### src/rtl/sig_mon_pkg.sig_window_monitor_shared.sv

### src/rtl/sig_mon_pkg.sv
// Shared defaults and FSM encoding for the signature window monitor.
// Optional toggle counting is enabled with SIG_MON_TOGGLE_EN (see top).
package sig_mon_pkg;

  localparam int          SIG_W_DEF = 16;
  localparam int          CNT_W_DEF = 16;
  localparam logic [15:0] POLY_DEF  = 16'hB400;
  localparam logic [15:0] SEED_DEF  = 16'h0001;

  typedef enum logic [1:0] {
    IDLE = 2'd0,
    RUN  = 2'd1,
    DONE = 2'd2
  } state_t;

endpackage

### src/rtl/sig_misr_step.sv
// One Galois MISR step: shift right, fold POLY in when the low bit xor the sample is set.
// Purely combinational, zero latency, no flow control.
module sig_misr_step
  import sig_mon_pkg::*;
#(
  parameter int               SIG_W = SIG_W_DEF,
  parameter logic [SIG_W-1:0] POLY  = SIG_W'(POLY_DEF)
) (
  input  logic [SIG_W-1:0] cur,
  input  logic             obs_bit,
  output logic [SIG_W-1:0] next
);

  logic fb;

  assign fb   = cur[0] ^ obs_bit;
  assign next = (cur >> 1) ^ (fb ? POLY : '0);

endmodule

### src/rtl/sig_window_monitor.sv
// Compacts a window of valid obs_bit samples into a MISR signature and compares it to golden; done one cycle after last sample.
// No backpressure: samples are taken whenever obs_valid is high in RUN. SIG_MON_TOGGLE_EN adds toggle_count.
module sig_window_monitor
  import sig_mon_pkg::*;
#(
  parameter int               SIG_W = SIG_W_DEF,
  parameter int               CNT_W = CNT_W_DEF,
  parameter logic [SIG_W-1:0] POLY  = SIG_W'(POLY_DEF),
  parameter logic [SIG_W-1:0] SEED  = SIG_W'(SEED_DEF)
) (
  input  logic             I1470_clk,
  input  logic             I1477_rst,
  input  logic             start,
  input  logic [CNT_W-1:0] window_len,
  input  logic [SIG_W-1:0] golden_sig,
  input  logic             obs_valid,
  input  logic             obs_bit,
  output logic             busy,
  output logic             done,
  output logic             mismatch,
  output logic [SIG_W-1:0] signature,
  output logic [CNT_W-1:0] ones_count
`ifdef SIG_MON_TOGGLE_EN
  ,
  output logic [CNT_W-1:0] toggle_count
`endif
);

  state_t           state, state_nxt;
  logic [SIG_W-1:0] sig_q, sig_step, golden_q;
  logic [CNT_W-1:0] len_q, sample_cnt, ones_q;
  logic             accept, last_sample, launch;

  assign launch      = start && (state != RUN);
  assign accept      = (state == RUN) && obs_valid;
  assign last_sample = accept && ((sample_cnt + CNT_W'(1)) == len_q);

  sig_misr_step #(
    .SIG_W (SIG_W),
    .POLY  (POLY)
  ) u_step (
    .cur     (sig_q),
    .obs_bit (obs_bit),
    .next    (sig_step)
  );

  always_ff @(posedge I1470_clk) begin
    if (I1477_rst) state <= IDLE;
    else           state <= state_nxt;
  end

  always_comb begin
    state_nxt = state;
    case (state)
      IDLE, DONE: if (start) state_nxt = (window_len == '0) ? DONE : RUN;
      RUN:        if (last_sample) state_nxt = DONE;
      default:    state_nxt = IDLE;
    endcase
  end

  // A reset mid-window simply reloads SEED, so the partial signature never surfaces.
  always_ff @(posedge I1470_clk) begin
    if (I1477_rst) begin
      sig_q      <= SEED;
      golden_q   <= '0;
      len_q      <= '0;
      sample_cnt <= '0;
      ones_q     <= '0;
    end else if (launch) begin
      sig_q      <= SEED;
      golden_q   <= golden_sig;
      len_q      <= window_len;
      sample_cnt <= '0;
      ones_q     <= '0;
    end else if (accept) begin
      sig_q      <= sig_step;
      sample_cnt <= sample_cnt + CNT_W'(1);
      ones_q     <= ones_q + CNT_W'(obs_bit);
    end
  end

`ifdef SIG_MON_TOGGLE_EN
  logic [CNT_W-1:0] toggle_q;
  logic             prev_bit;

  // sample_cnt==0 marks the first sample of the window, which has no predecessor.
  always_ff @(posedge I1470_clk) begin
    if (I1477_rst || launch) begin
      toggle_q <= '0;
      prev_bit <= 1'b0;
    end else if (accept) begin
      prev_bit <= obs_bit;
      if (sample_cnt != '0 && obs_bit != prev_bit) toggle_q <= toggle_q + CNT_W'(1);
    end
  end

  assign toggle_count = toggle_q;
`endif

  assign busy       = (state == RUN);
  assign done       = (state == DONE);
  assign mismatch   = done && (sig_q != golden_q);
  assign signature  = sig_q;
  assign ones_count = ones_q;

endmodule

### config.mk
export PLATFORM = ihp-sg13g2
export DESIGN_NAME = sig_window_monitor
export DESIGN_NICKNAME = d
export VERILOG_FILES = /design/src/rtl/sig_mon_pkg.sig_window_monitor_shared.sv /design/src/rtl/sig_mon_pkg.sv /design/src/rtl/sig_misr_step.sv /design/src/rtl/sig_window_monitor.sv
export SDC_FILE = /design/constraint.sdc
export NUM_CORES = 1
export LEC_CHECK = 0
export BUFFER_PORTS_ARGS = -buffer_cell sg13g2_buf_2
export CAP_MARGIN = 20
export CORE_MARGIN = 25
export CORE_UTILIZATION = 40
export CTS_CLUSTER_DIAMETER = 150
export DETAILED_ROUTE_END_ITERATION = 8
export PLACE_DENSITY_LB_ADDON = 0.08
export SKIP_CTS_REPAIR_TIMING = 1
export SLEW_MARGIN = 20
export SYNTH_ARGS = -nofsm -noshare
export SYNTH_HDL_FRONTEND = slang
export SYNTH_SLANG_ARGS = --single-unit
### constraint.sdc
create_clock -name I1470_clk -period 1.4 [get_ports I1470_clk]
set_input_delay 0.14 -clock I1470_clk [delete_from_list [all_inputs] [get_ports I1470_clk]]
set_output_delay 0.14 -clock I1470_clk [all_outputs]
set_load 0.02 [all_outputs]
### ihp-sg13g2_excerpts/config.mk
# Excerpt of ihp-sg13g2/config.mk
# A value set with ?= is a default, which the design's own settings replace.
export DONT_USE_CELLS += \
sg13g2_lgcp_1 \
sg13g2_sighold \
sg13g2_slgcp_1 \
sg13g2_dfrbp_2
export IO_PLACER_V ?= Metal2
export IO_PLACER_H ?= Metal3
export MIN_ROUTING_LAYER    ?= Metal2
export MAX_ROUTING_LAYER    ?= Metal5
### ihp-sg13g2_excerpts/tech.lef
# Excerpt of ihp-sg13g2/lef/sg13g2_tech.lef
LAYER Metal2
  TYPE ROUTING ;
  DIRECTION VERTICAL ;
  PITCH 0.48 ;
  WIDTH 0.20 ;
END Metal2
LAYER Metal3
  TYPE ROUTING ;
  DIRECTION HORIZONTAL ;
  PITCH 0.42 ;
  WIDTH 0.20 ;
END Metal3
LAYER Metal4
  TYPE ROUTING ;
  DIRECTION VERTICAL ;
  PITCH 0.48 ;
  WIDTH 0.20 ;
END Metal4
LAYER Metal5
  TYPE ROUTING ;
  DIRECTION HORIZONTAL ;
  PITCH 0.42 ;
  WIDTH 0.20 ;
END Metal5
# Excerpt of ihp-sg13g2/lef/sg13g2_stdcell.lef
SITE CoreSite
  CLASS CORE ;
  SIZE 0.48 BY 3.78 ;
END CoreSite
### ihp-sg13g2_excerpts/setRC.tcl
# Excerpt of ihp-sg13g2/setRC.tcl
# Resistance in kohm and capacitance in pF, per um of wire. Final timing uses extracted values instead.
set_layer_rc -layer Metal2 -resistance 2.53519E-03 -capacitance 1.69121E-04
set_layer_rc -layer Metal3 -resistance 1.54329E-03 -capacitance 1.82832E-04
set_layer_rc -layer Metal4 -resistance 6.31424E-04 -capacitance 1.66454E-04
set_layer_rc -layer Metal5 -resistance 6.84051E-04 -capacitance 8.57431E-05
set_wire_rc -signal -resistance 2.07259E-03 -capacitance 1.73072E-04
set_wire_rc -clock -resistance 2.48603E-03 -capacitance 1.44812E-04
### ihp-sg13g2_excerpts/cells.lib
/* An excerpt, not the whole library; the values are those that the flow read. Cells: for some kinds
   of gate, the type with the most instances after synthesis (run 1). Some cells of the worst setup
   path after synthesis (run 1) are included. Delay tables are given for some arcs of that path, cut
   to the rows and columns near its slews and loads. Where several tables fit an arc's edges, the
   slowest sets its delay; tables that set no delay on this path are left out. Everything else is
   left out. */
/* ihp-sg13g2/lib/sg13g2_stdcell_typ_1p20V_25C.lib */
library (sg13g2_stdcell_typ_1p20V_25C) {
  delay_model : table_lookup;
  capacitive_load_unit (1,pf);
  leakage_power_unit : "1pW";
  time_unit : "1ns";
  voltage_unit : "1V";
  input_threshold_pct_fall : 50;
  input_threshold_pct_rise : 50;
  nom_temperature : 25;
  nom_voltage : 1.2;
  output_threshold_pct_fall : 50;
  output_threshold_pct_rise : 50;
  slew_lower_threshold_pct_fall : 20;
  slew_lower_threshold_pct_rise : 20;
  slew_upper_threshold_pct_fall : 80;
  slew_upper_threshold_pct_rise : 80;
  operating_conditions (sg13g2_stdcell_typ_1p20V_25C) {
    process : 1;
    temperature : 25;
    voltage : 1.2;
  }
  lu_table_template (TIMING_DELAY_7x7ds1) {
    variable_1 : input_net_transition;
    variable_2 : total_output_net_capacitance;
  }
  cell (sg13g2_a21o_1) {
    area : 12.7008;
    pin (X) {
      direction : "output";
      function : "((A1*A2)+B1)";
      timing () {
        related_pin : "A1";
        timing_sense : positive_unate;
        timing_type : combinational;
        when : "!B1";
        cell_rise (TIMING_DELAY_7x7ds1) {
          index_1 ("0.0966, 0.174, 0.3294");
          index_2 ("0.001, 0.0234, 0.039");
          values ( \
            "0.116643, 0.187459, 0.231451", \
            "0.142067, 0.214006, 0.258032", \
            "0.179515, 0.252822, 0.297045" \
          );
        }
      }
    }
    pin (A1) {
      direction : "input";
      capacitance : 0.00271758;
    }
    pin (A2) {
      direction : "input";
      capacitance : 0.00280734;
    }
    pin (B1) {
      direction : "input";
      capacitance : 0.00263163;
    }
  }
  cell (sg13g2_buf_4) {
    area : 14.5152;
    pin (X) {
      direction : "output";
      function : "A";
      timing () {
        related_pin : "A";
        timing_sense : positive_unate;
        timing_type : combinational;
        cell_fall (TIMING_DELAY_7x7ds1) {
          index_1 ("0.0966, 0.174, 0.3294");
          index_2 ("0.001, 0.0936");
          values ( \
            "0.0998451, 0.165055", \
            "0.124525, 0.191821", \
            "0.159644, 0.231784" \
          );
        }
      }
    }
    pin (A) {
      direction : "input";
      capacitance : 0.00370215;
    }
  }
  cell (sg13g2_dfrbpq_1) {
    area : 48.9888;
    cell_leakage_power : 510.516;
    pin (Q) {
      direction : "output";
      function : "IQ";
      timing () {
        related_pin : "CLK";
        timing_sense : non_unate;
        timing_type : rising_edge;
        cell_rise (TIMING_DELAY_7x7ds1) {
          index_1 ("0.0186, 0.0966, 0.174");
          index_2 ("0.001, 0.0234");
          values ( \
            "0.156312, 0.221556", \
            "0.193883, 0.259702", \
            "0.219552, 0.28525" \
          );
        }
      }
    }
    pin (CLK) {
      direction : "input";
      capacitance : 0.00276968;
    }
    pin (D) {
      direction : "input";
      capacitance : 0.00141962;
    }
    pin (RESET_B) {
      direction : "input";
      capacitance : 0.00508666;
    }
    ff (IQ,IQN) {
      clear : "RESET_B'";
      clocked_on : "CLK";
      next_state : "D";
    }
  }
  cell (sg13g2_nand2_1) {
    area : 7.2576;
    cell_leakage_power : 81.2456;
    pin (Y) {
      direction : "output";
      function : "!(A*B)";
    }
    pin (A) {
      direction : "input";
      capacitance : 0.00288593;
    }
    pin (B) {
      direction : "input";
      capacitance : 0.00297812;
    }
  }
  cell (sg13g2_nor2_1) {
    area : 7.2576;
    cell_leakage_power : 82.9235;
    pin (Y) {
      direction : "output";
      function : "!(A+B)";
    }
    pin (A) {
      direction : "input";
      capacitance : 0.00304068;
    }
    pin (B) {
      direction : "input";
      capacitance : 0.00291906;
    }
  }
  cell (sg13g2_nor4_2) {
    area : 21.7728;
    pin (Y) {
      direction : "output";
      function : "!(A+B+C+D)";
      timing () {
        related_pin : "D";
        timing_sense : negative_unate;
        timing_type : combinational;
        cell_rise (TIMING_DELAY_7x7ds1) {
          index_1 ("0.0966, 0.174");
          index_2 ("0.001, 0.0468");
          values ( \
            "0.0865372, 0.365531", \
            "0.10441, 0.392836" \
          );
        }
      }
    }
    pin (A) {
      direction : "input";
      capacitance : 0.00575888;
    }
    pin (B) {
      direction : "input";
      capacitance : 0.00571716;
    }
    pin (C) {
      direction : "input";
      capacitance : 0.00567206;
    }
    pin (D) {
      direction : "input";
      capacitance : 0.00553397;
    }
  }
}
The excerpt's cells in the synthesized netlist (run 1).
Instances and area: nand2_1 (number 103, area 747.5 um2); dfrbpq_1 (number 82, area 4017.1 um2); nor2_1 (number 52, area 377.4 um2); buf_4 (number 5, area 72.6 um2); nor4_2 (number 2, area 43.5 um2); a21o_1 (number 2, area 25.4 um2); other types (27) (number 249, area 2745.1 um2); total (number 495, area 8028.7 um2).

Cell delays on the worst setup path before layout (run 1). Ideal clock, no wire load.

Path kind: reg-to-reg. Launch clock arrival: 0.0000 ns.

Arcs: dfrbpq_1 (pins CLK to Q, edge in and out rise to rise, input slew 0.0000 ns, fanout 1, output load 0.0087 pF, cell delay 0.1698 ns, output arrival 0.1698 ns); buf_8 (pins A to X, edge in and out rise to rise, input slew 0.0467 ns, fanout 7, output load 0.0204 pF, cell delay 0.0772 ns, output arrival 0.2469 ns); nand4_1 (pins C to Y, edge in and out rise to fall, input slew 0.0250 ns, fanout 3, output load 0.0124 pF, cell delay 0.1720 ns, output arrival 0.4190 ns); buf_4 (pins A to X, edge in and out fall to fall, input slew 0.1736 ns, fanout 10, output load 0.0347 pF, cell delay 0.1489 ns, output arrival 0.5678 ns); nor4_1 (pins A to Y, edge in and out fall to rise, input slew 0.0461 ns, fanout 1, output load 0.0051 pF, cell delay 0.1738 ns, output arrival 0.7416 ns); xnor2_1 (pins B to Y, edge in and out rise to rise, input slew 0.1491 ns, fanout 1, output load 0.0031 pF, cell delay 0.1214 ns, output arrival 0.8630 ns); nand4_1 (pins C to Y, edge in and out rise to fall, input slew 0.0779 ns, fanout 1, output load 0.0054 pF, cell delay 0.1339 ns, output arrival 0.9969 ns); nor4_2 (pins D to Y, edge in and out fall to rise, input slew 0.0996 ns, fanout 2, output load 0.0057 pF, cell delay 0.1159 ns, output arrival 1.1127 ns); a21o_1 (pins A1 to X, edge in and out rise to rise, input slew 0.1174 ns, fanout 1, output load 0.0014 pF, cell delay 0.1248 ns, output arrival 1.2375 ns).

Arrival: 1.2375 ns. Required time: 1.2828 ns. Path slack: 0.0453 ns.

==> impl_results.md, run 1 <==
- Remaining DRCs: 0
- Metal2 Track Usage GR: 0.136
- Hold path cells: 3
- Critical path class: flip-flop to output pin
- Initial antenna violation count: 0
- Seq/Total Area, Yosys: 0.500
- Skew final: 3.63 ps
- Measured slew at the worst slew-check pin: 265 ps
- Largest net degree at the start of global routing: 17
- Die Ht: 192 µm
- Final WL: 15,500 µm
- Post-synthesis compound-gate area fraction: 0.0673
- Drt wl/cell: 22.2 µm
- Yosys reg bits: 82
- Slew Limit Fails: 0
- Failing checks: fanout limit
- Fmax: 744 MHz
- Grt peak-use layer: Metal2
- Die area: 36,700 µm²
- CP Capture Type: output pin
- Flop-to-flop setup slack: 90 ps
- Synth-to-layout area growth: 28.4%
- Yosys top cell by area: dfrbpq_1
- RSZ-0062 raised after global routing: true
- Synth area leaders: dfrbpq_1 50%, nand2_1 9.3%, xor2_1 7.6%, a21oi_1 5.6%, nor2_1 4.7%
- Antenna viol nets, final: 0
- Via/cell ratio: 5.09
- CTS Sinks: 82
- Via count: 3,546
- Non-Filler Instances: 697
- Critical path data required time: 1260 ps
- RR Endpoint: state[1]$_SDFFE_PP0P_
- Register area: 4030 µm²
- # H-tree levels: 4
- Yosys warns: 1
- Area of the multi-input gates: 3620 µm²
- FF-to-FF path depth: 7
- Post-Syn Instances: 495
- Period utilisation layout: 0.960
- Status: complete, but fails checks
- Die width: 192 µm
- Worst hold start: golden_sig[6]
- # diodes: 0
- Max-fanout violation count: 1
- Clock buffer depth: 2
- Routing usage on Metal3: 0.104
- Hold endpoint: golden_q[6]$_SDFFE_PP0P_
- HP Class: input port to flip-flop
- Io pins: 72
- Distinct cells, synth: 33
- Nets@finish: 722
- Max-Cap Viols: 0
- XOR/XNOR Fraction of Synth Area: 0.118
- Final hold vios: 0
- Clock root buffer: buf_8
- Top-area cell type share of the netlist area: 0.500
- R2r startpoint: sample_cnt[3]$_SDFFE_PP0P_
- Buffers on Ports: 71
- Power Dens Cells: 594 nW/µm²
- Finish-stage setup viols: 0
- Final core utilization: 0.522
- # rows: 37
- Vias in the first global route: 3,807
- Inserted Clock Buffers: 17
- Tapcells: 0
- All-Layer GR Usage: 0.0592
- Mapped Area: 8030 µm²
- Maximum vdd drop: 7.11 mV
- Post-DP HPWL: 12,400 µm
- Fillers: 1,153
- Grt total ovfl: 0
- Startpoint Class: flip-flop
- First-pass GRT wire length: 24,200 µm
- Crit path DAT: 1200 ps
- Largest family of logic cells by synthesized area: simple AND/OR/NAND/NOR gates
- Avg Synthesized Cell Area: 16.2 µm²
- Leakage Power: 0.638 µW
- Setup WS pre-CTS: 53.7 ps
- Metal4 Use GR: 0
- Setup slack after layout: 55.3 ps
- Critical Path Fanout Max: 4
- Tmin final: 1340 ps
- Placed cell count: 657
- Total core area: 19,700 µm²
- Area fraction in and, or, nand and nor cells after synthesis: 0.239
- First DRT Iteration DRCs: 138
- Post-synthesis mux area share: 0.0192
- Slew margin rel.: 0.894
- Later-pin clock latency in the skew report: 300 ps
- Share of cells above drive strength 1: 0.182
- Reg clk slew, reported paths: 30 ps
- Most common cell after layout, fill and taps aside: nand2_1
- CTS tree: done
- First-pass DRT Iterations: 4
- GPL Wtd Cong: 0.509
- Commonest cells after routing, fill and taps aside: 103 x nand2_1, 82 x tiehi, 76 x buf_2
- Crit path launch: signature[1]$_SDFFE_PP0P_
- Initial core utilization: 0.407
-- logic make-up (layout without fill, tap and decap cells) --
kind of cell	Yosys count	after routing
other	1	82
buffers and inverters	52	173
AND/OR/NAND/NOR	229	229
multiplexers	8	8
AO/OA/AOI/OAI	58	58
flip-flops	82	82
XOR/XNOR	65	65
-- metrics by stage --
step	cell area, µm²	total power (µW)	hold WS, ps	TNS, ps
CTS	10100	6170	-5.98	-80.9
floorplan	8620	3500	241	0
global route	10300	6340	0.567	-110
finish	10300	6130	11.6	0
global placement	9290	3610	298	0
detailed placement	9290	3620	303	0
-- worst max path at each step --
| stage | to | cells after the start |
|---|---|---|
| global placement | state[1]$_SDFFE_PP0P_ | 7 |
| floorplan | state[1]$_SDFFE_PP0P_ | 8 |
| global route | mismatch | 5 |
| finish | mismatch | 5 |
| CTS | mismatch | 5 |
| detailed placement | state[1]$_SDFFE_PP0P_ | 7 |
-- final cells by class --
cell class,instances,share of cell area
Clock buffer,17,0.0727
Timing Repair Buffer,133,0.115
Inverter,9,0.00475
Sequential cell,82,0.391
Clock inverter,14,0.00739
Tie cell,82,0.0577
Multi-Input combinational cell,360,0.351
-- flip-flops by register name, indices dropped and copies added, names as in the netlist --
register    count
sample_cnt     16
ones_count     16
state           2
signature      16
len_q          16
golden_q       16
-- synthesized netlist by cell type --
library cell and number:
buf_8 3, or3_2 2, or4_1 1, nor3_2 3, xnor2_1 23, o21ai_1 4, nand4_1 9, a21o_1 2
nor3_1 11, nor2b_1 10, xor2_1 42, nor4_1 10, dfrbpq_1 82, a21oi_1 50, and2_1 6, buf_1 34
a221oi_1 1, mux2_1 3, mux2_2 5, buf_4 5, inv_1 9, nand2b_1 4, and4_1 1, nand3b_1 2
buf_2 1, tiehi 1, nor4_2 2, or3_1 1, nand3_1 10, nor2_1 52, a22oi_1 1, nand2_1 103
and3_1 2
-- worst max-delay path, cell delays in order (launching register included) --
cell	delay (ps)
dfrbpq_1	220
xor2_1	120
nor4_1	170
nand4_1	180
and2_1	140
buf_8	80
-- report_power, final --
group / internal [µW] / switching, µW
combinational: 139 / 187
sequential: 3250 / 30.1
clock: 1740 / 787
-- layer usage --
layer / up-vias / wire length [µm] / share of wire
Metal4: 0 / 48 / 0.0031
Metal3: 17 / 7520 / 0.49
Metal2: 1544 / 7930 / 0.51
Metal1: 1985 / - / -
Metal5: - / 0 / 0
No activity file was read; power rests on OpenSTA's default activity.
==> run 2, diff against run 1 <==
--- a/config.mk
+++ b/config.mk
@@ -12,6 +12,7 @@
 export CTS_CLUSTER_DIAMETER = 150
 export DETAILED_ROUTE_END_ITERATION = 8
 export PLACE_DENSITY_LB_ADDON = 0.08
+export SETUP_SLACK_MARGIN = 0.4
 export SKIP_CTS_REPAIR_TIMING = 1
 export SLEW_MARGIN = 20
 export SYNTH_ARGS = -nofsm -noshare
==> impl_results.md, run 2 (same netlist as run 1, synthesis figures left out) <==
- Die width: 192 µm
- Initial core utilization: 0.407
- Period utilisation layout: 0.925
- Tapcells: 0
- Detail Route Metal4 WL: 132 µm
- Tmin final: 1300 ps
- Die Ht: 192 µm
- Worst path max stage delay: 220 ps
- WL Metal2: 9150 µm
- FF-to-FF path depth: 7
- Grt total ovfl: 0
- CTS Sinks: 82
- Drt wl/cell: 23.0 µm
- Post-DP HPWL: 12,400 µm
- First-pass DRT Iterations: 4
- Max-Cap Viols: 0
- Reg clk slew, reported paths: 30 ps
- Slew Limit Fails: 0
- Status: complete, but fails checks
- Crit path DAT: 1160 ps
- # diodes: 0
- Max-fanout violation count: 1
- Synth-to-layout area growth: 50.1%
- Crit path launch: signature[13]$_SDFFE_PP0P_
- CP max-delay cell: dfrbpq_2
- Vias in the first global route: 3,836
- Flop-to-flop setup slack: 140 ps
- Via/cell ratio: 5.06
- Final hold vios: 0
- Power Dens Cells: 531 nW/µm²
- Design area: 12,000 µm²
- Slew margin rel.: 0.883
- Later-pin clock latency in the skew report: 300 ps
- Clock root buffer: buf_8
- # H-tree levels: 4
- Critical path class: flip-flop to output pin
- HP Class: input port to flip-flop
- Maximum vdd drop: 7.57 mV
- Failing checks: fanout limit
- Critical Path Fanout Max: 4
- Antenna viol nets, final: 0
- Io pins: 72
- Total core area: 19,700 µm²
- Measured slew at the worst slew-check pin: 294 ps
- Inserted Clock Buffers: 17
- Leakage Power: 0.581 µW
- Share of cells above drive strength 1: 0.417
- Area after DPL: 9260 µm²
- CTS tree: done
- Finish-stage setup viols: 0
- Crit path cell chain: xor2_1, nor4_2, nand4_1, and2_1, buf_8
- Commonest cells after routing, fill and taps aside: 82 x tiehi, 82 x buf_2, 56 x dfrbpq_1
- Critical path data required time: 1260 ps
- Clock buffer depth: 2
- RSZ-0062 raised after global routing: true
- Final core utilization: 0.610
- Startpoint Class: flip-flop
- First-pass GRT wire length: 24,500 µm
- Via count: 3,700
- End point of the critical path: mismatch
- CP delay by family, top: simple AND/OR/NAND/NOR gates
- # rows: 37
- WP depth: 5
- Die area: 36,700 µm²
- Largest net degree at the start of global routing: 17
- Fillers: 995
- R2r startpoint: state[1]$_SDFFE_PP0P_
- Skew final: 5.78 ps
- All-Layer GR Usage: 0.0597
- Nets@finish: 756
- Initial antenna violation count: 0
- First DRT Iteration DRCs: 126
- Buffers on Ports: 71
- Buf+Inv Stages, Crit Path: 1
- Metal3 WL: 7550 µm
- GPL Wtd Cong: 0.513
- Remaining DRCs: 0
- RR Endpoint: ones_count[14]$_SDFFE_PP0P_
- Fmax: 772 MHz
- Final WL: 16,800 µm
- CP Capture Type: output pin
[run 2: metal layers]
| layer | vias up | part of all wire | track usage |
|---|---|---|---|
| Metal1 | 2064 | - | - |
| Metal4 | 2 | 0.0078 | 0.000854 |
| Metal2 | 1607 | 0.54 | 0.141 |
| Metal5 | - | 0.00024 | 0 |
| Metal3 | 27 | 0.45 | 0.101 |
[run 2: worst min-delay path by stage]
stage / start / endpoint / slack [ps] / cells after the start
2_1_floorplan: window_len[10] / len_q[10]$_SDFFE_PP0P_ / 240 / 2
3_3_place_gp: golden_q[8]$_SDFFE_PP0P_ / golden_q[8]$_SDFFE_PP0P_ / 300 / 2
3_5_place_dp: golden_q[0]$_SDFFE_PP0P_ / golden_q[0]$_SDFFE_PP0P_ / 300 / 2
4_1_cts: golden_sig[15] / golden_q[15]$_SDFFE_PP0P_ / -5 / 3
5_1_grt: window_len[13] / len_q[13]$_SDFFE_PP0P_ / 7 / 3
6_report: golden_sig[15] / golden_q[15]$_SDFFE_PP0P_ / 20 / 3
[run 2: final cells by class]
type                    instances  area (µm²)  area share
clock buffers                  17         749      0.0622
repair buffers                167        2400       0.199
tie cells                      82         595      0.0494
multi-input cells             360        4110       0.341
flip-flops and latches         82        4060       0.337
clock inverters                14        76.2     0.00633
inverters                       9        54.4     0.00452
[run 2: worst min-delay path, stage by stage]
cell     delay (ps)
buf_2            60
nand2_1          40
a21oi_2          50
[run 2: where the power goes]
part | switching (µW) | internal, µW
Combinational | 251 | 317
Clock | 801 | 1740
Sequential | 37.6 | 3250
Total | 1090 | 5310
[run 2: stage by stage]
stage          power, µW  TNS (ps)  worst slack, ps  instances  hold slack [ps]
2_1_floorplan       3520         0             93.9        576              241
3_3_place_gp        3610         0             95.9        647              299
3_5_place_dp        3620         0             86.9        647              303
4_1_cts             6180     -51.0            -51.0        678            -4.82
5_1_grt             6590     -1.58            -1.58        731             7.14
6_report            6400         0              105        731             23.0
==> run 3, diff against run 2 <==
--- a/config.mk
+++ b/config.mk
@@ -11,6 +11,8 @@
 export CORE_UTILIZATION = 40
 export CTS_CLUSTER_DIAMETER = 150
 export DETAILED_ROUTE_END_ITERATION = 8
+export GPL_ROUTABILITY_DRIVEN = 1
+export GPL_TIMING_DRIVEN = 0
 export PLACE_DENSITY_LB_ADDON = 0.08
 export SETUP_SLACK_MARGIN = 0.4
 export SKIP_CTS_REPAIR_TIMING = 1
==> impl_results.md, run 3 (same netlist as run 1, synthesis figures left out) <==
- Die area: 36,700 µm²
- Leakage Power: 0.553 µW
- Critical path data required time: 1580 ps
- GPL Wtd Cong: 0.512
- Final hold vios: 0
- Largest net degree at the start of global routing: 17
- Register area: 4050 µm²
- CP Capture Type: flip-flop
- WP depth: 9
- Total core area: 19,700 µm²
- Hold path cells: 3
- Setup total negative slack: -20.6 ps
- End point of the critical path: state[1]$_SDFFE_PP0P_
- Tapcells: 0
- Max-Cap Viols: 0
- First-pass GRT wire length: 25,700 µm
- Remaining DRCs: 0
- Fillers: 974
- Worst path max stage delay: 190 ps
- Area of the multi-input gates: 4120 µm²
- RR Endpoint: state[1]$_SDFFE_PP0P_
- All-Layer GR Usage: 0.0622
- Share of cells above drive strength 1: 0.399
- Final WL: 18,300 µm
- Commonest cells after routing, fill and taps aside: 82 x tiehi, 78 x buf_2, 66 x dfrbpq_1
- Critical Path Fanout Max: 8
- Die width: 192 µm
- R2r startpoint: sample_cnt[0]$_SDFFE_PP0P_
- Inserted Clock Buffers: 17
- Reg clk slew, reported paths: 30 ps
- Failing checks: fanout limit, setup timing
- First DRT Iteration DRCs: 162
- Finish-stage setup viols: 1
- FF-to-FF path depth: 9
- Initial core utilization: 0.407
- Maximum vdd drop: 6.97 mV
- Drt wl/cell: 24.2 µm
- Initial antenna violation count: 0
- Max-fanout violation count: 1
- Vias in the first global route: 3,770
- Measured slew at the worst slew-check pin: 289 ps
- # diodes: 0
- Antenna viol nets, final: 0
- Later-pin clock latency in the skew report: 300 ps
- Setup slack after layout: -20.6 ps
- Io pins: 72
- Clock root buffer: buf_8
- Die Ht: 192 µm
- Slew margin rel.: 0.885
- # H-tree levels: 4
- CP delay by family, top: simple AND/OR/NAND/NOR gates
- Placed cell count: 665
- Skew final: 10.3 ps
- Slew Limit Fails: 0
- Setup WS pre-CTS: -335 ps
- CTS Sinks: 82
- HP Class: input port to flip-flop
- Buf+Inv Stages, Crit Path: 3
- Synth-to-layout area growth: 57.4%
- Buffers on Ports: 70
- Via/cell ratio: 5.15
- Via count: 3,881
- Flop-to-flop setup slack: -20 ps
- Nets@finish: 779
- CP max-delay cell: dfrbpq_1
- Most common cell after layout, fill and taps aside: tiehi
- Power Dens Cells: 514 nW/µm²
- Crit path launch: sample_cnt[0]$_SDFFE_PP0P_
- Grt total ovfl: 0
- Critical path class: flip-flop to flip-flop
- Clock buffer depth: 2
- Tmin final: 1420 ps
- Startpoint Class: flip-flop
- Fmax: 704 MHz
- Crit path cell chain: buf_8, nand4_1, buf_4, buf_16, nor4_2, xnor2_1, nand4_1, nor4_2, a21o_1
- Period utilisation layout: 1.01
- Non-Filler Instances: 754
- CTS tree: done
- Post-DP HPWL: 13,100 µm
- RSZ-0062 raised after global routing: true
- Status: complete, but fails checks
- # rows: 37
- Crit path DAT: 1600 ps
- First-pass DRT Iterations: 4
==> run 3: routing by layer <==
metal | global-route usage | wire length (µm) | vias to the layer above
Metal1 | - | - | 2109
Metal2 | 0.156 | 10300 | 1721
Metal3 | 0.0989 | 7750 | 51
Metal4 | 0 | 214 | 0
Metal5 | 0 | 0 | -
==> run 3: area by class of cell <==
cell class	instances	area share
multi-input combinational	360	0.326
sequential	82	0.320
timing repair buffer	147	0.173
tie	82	0.0471
inverter	9	0.00388
clock inverter	14	0.00603
buffer	43	0.0646
clock buffer	17	0.0593
==> run 3: through the flow <==
step	hold WS (ps)	cell area [µm²]	total power [µW]	util
2_1_floorplan	241	8750	3520	-
3_3_place_gp	276	9390	3620	0.476
3_5_place_dp	278	9530	3640	0.483
4_1_cts	-33.5	10400	6200	0.525
5_1_grt	-23.2	12600	6700	0.640
6_report	20.3	12600	6500	0.640
==> run 3: power breakdown <==
group	total (µW)	switching, µW	internal (µW)
logic	675	281	393
clock network	2540	801	1740
registers	3280	37.1	3250
==> run 3: worst min-delay path by stage <==
stage / start / to / slack [ps]
after global placement: I1477_rst / len_q[11]$_SDFFE_PP0P_ / 280
after floorplan: window_len[10] / len_q[10]$_SDFFE_PP0P_ / 240
final: golden_sig[4] / golden_q[4]$_SDFFE_PP0P_ / 20
after detailed placement: I1477_rst / len_q[11]$_SDFFE_PP0P_ / 280
after global routing: golden_sig[1] / golden_q[1]$_SDFFE_PP0P_ / -20
after CTS: I1477_rst / len_q[11]$_SDFFE_PP0P_ / -30
==> run 3: tightest hold or removal path: stages <==
cell and delay, ps:
buf_2 60, nand2_1 40, a21oi_2 50
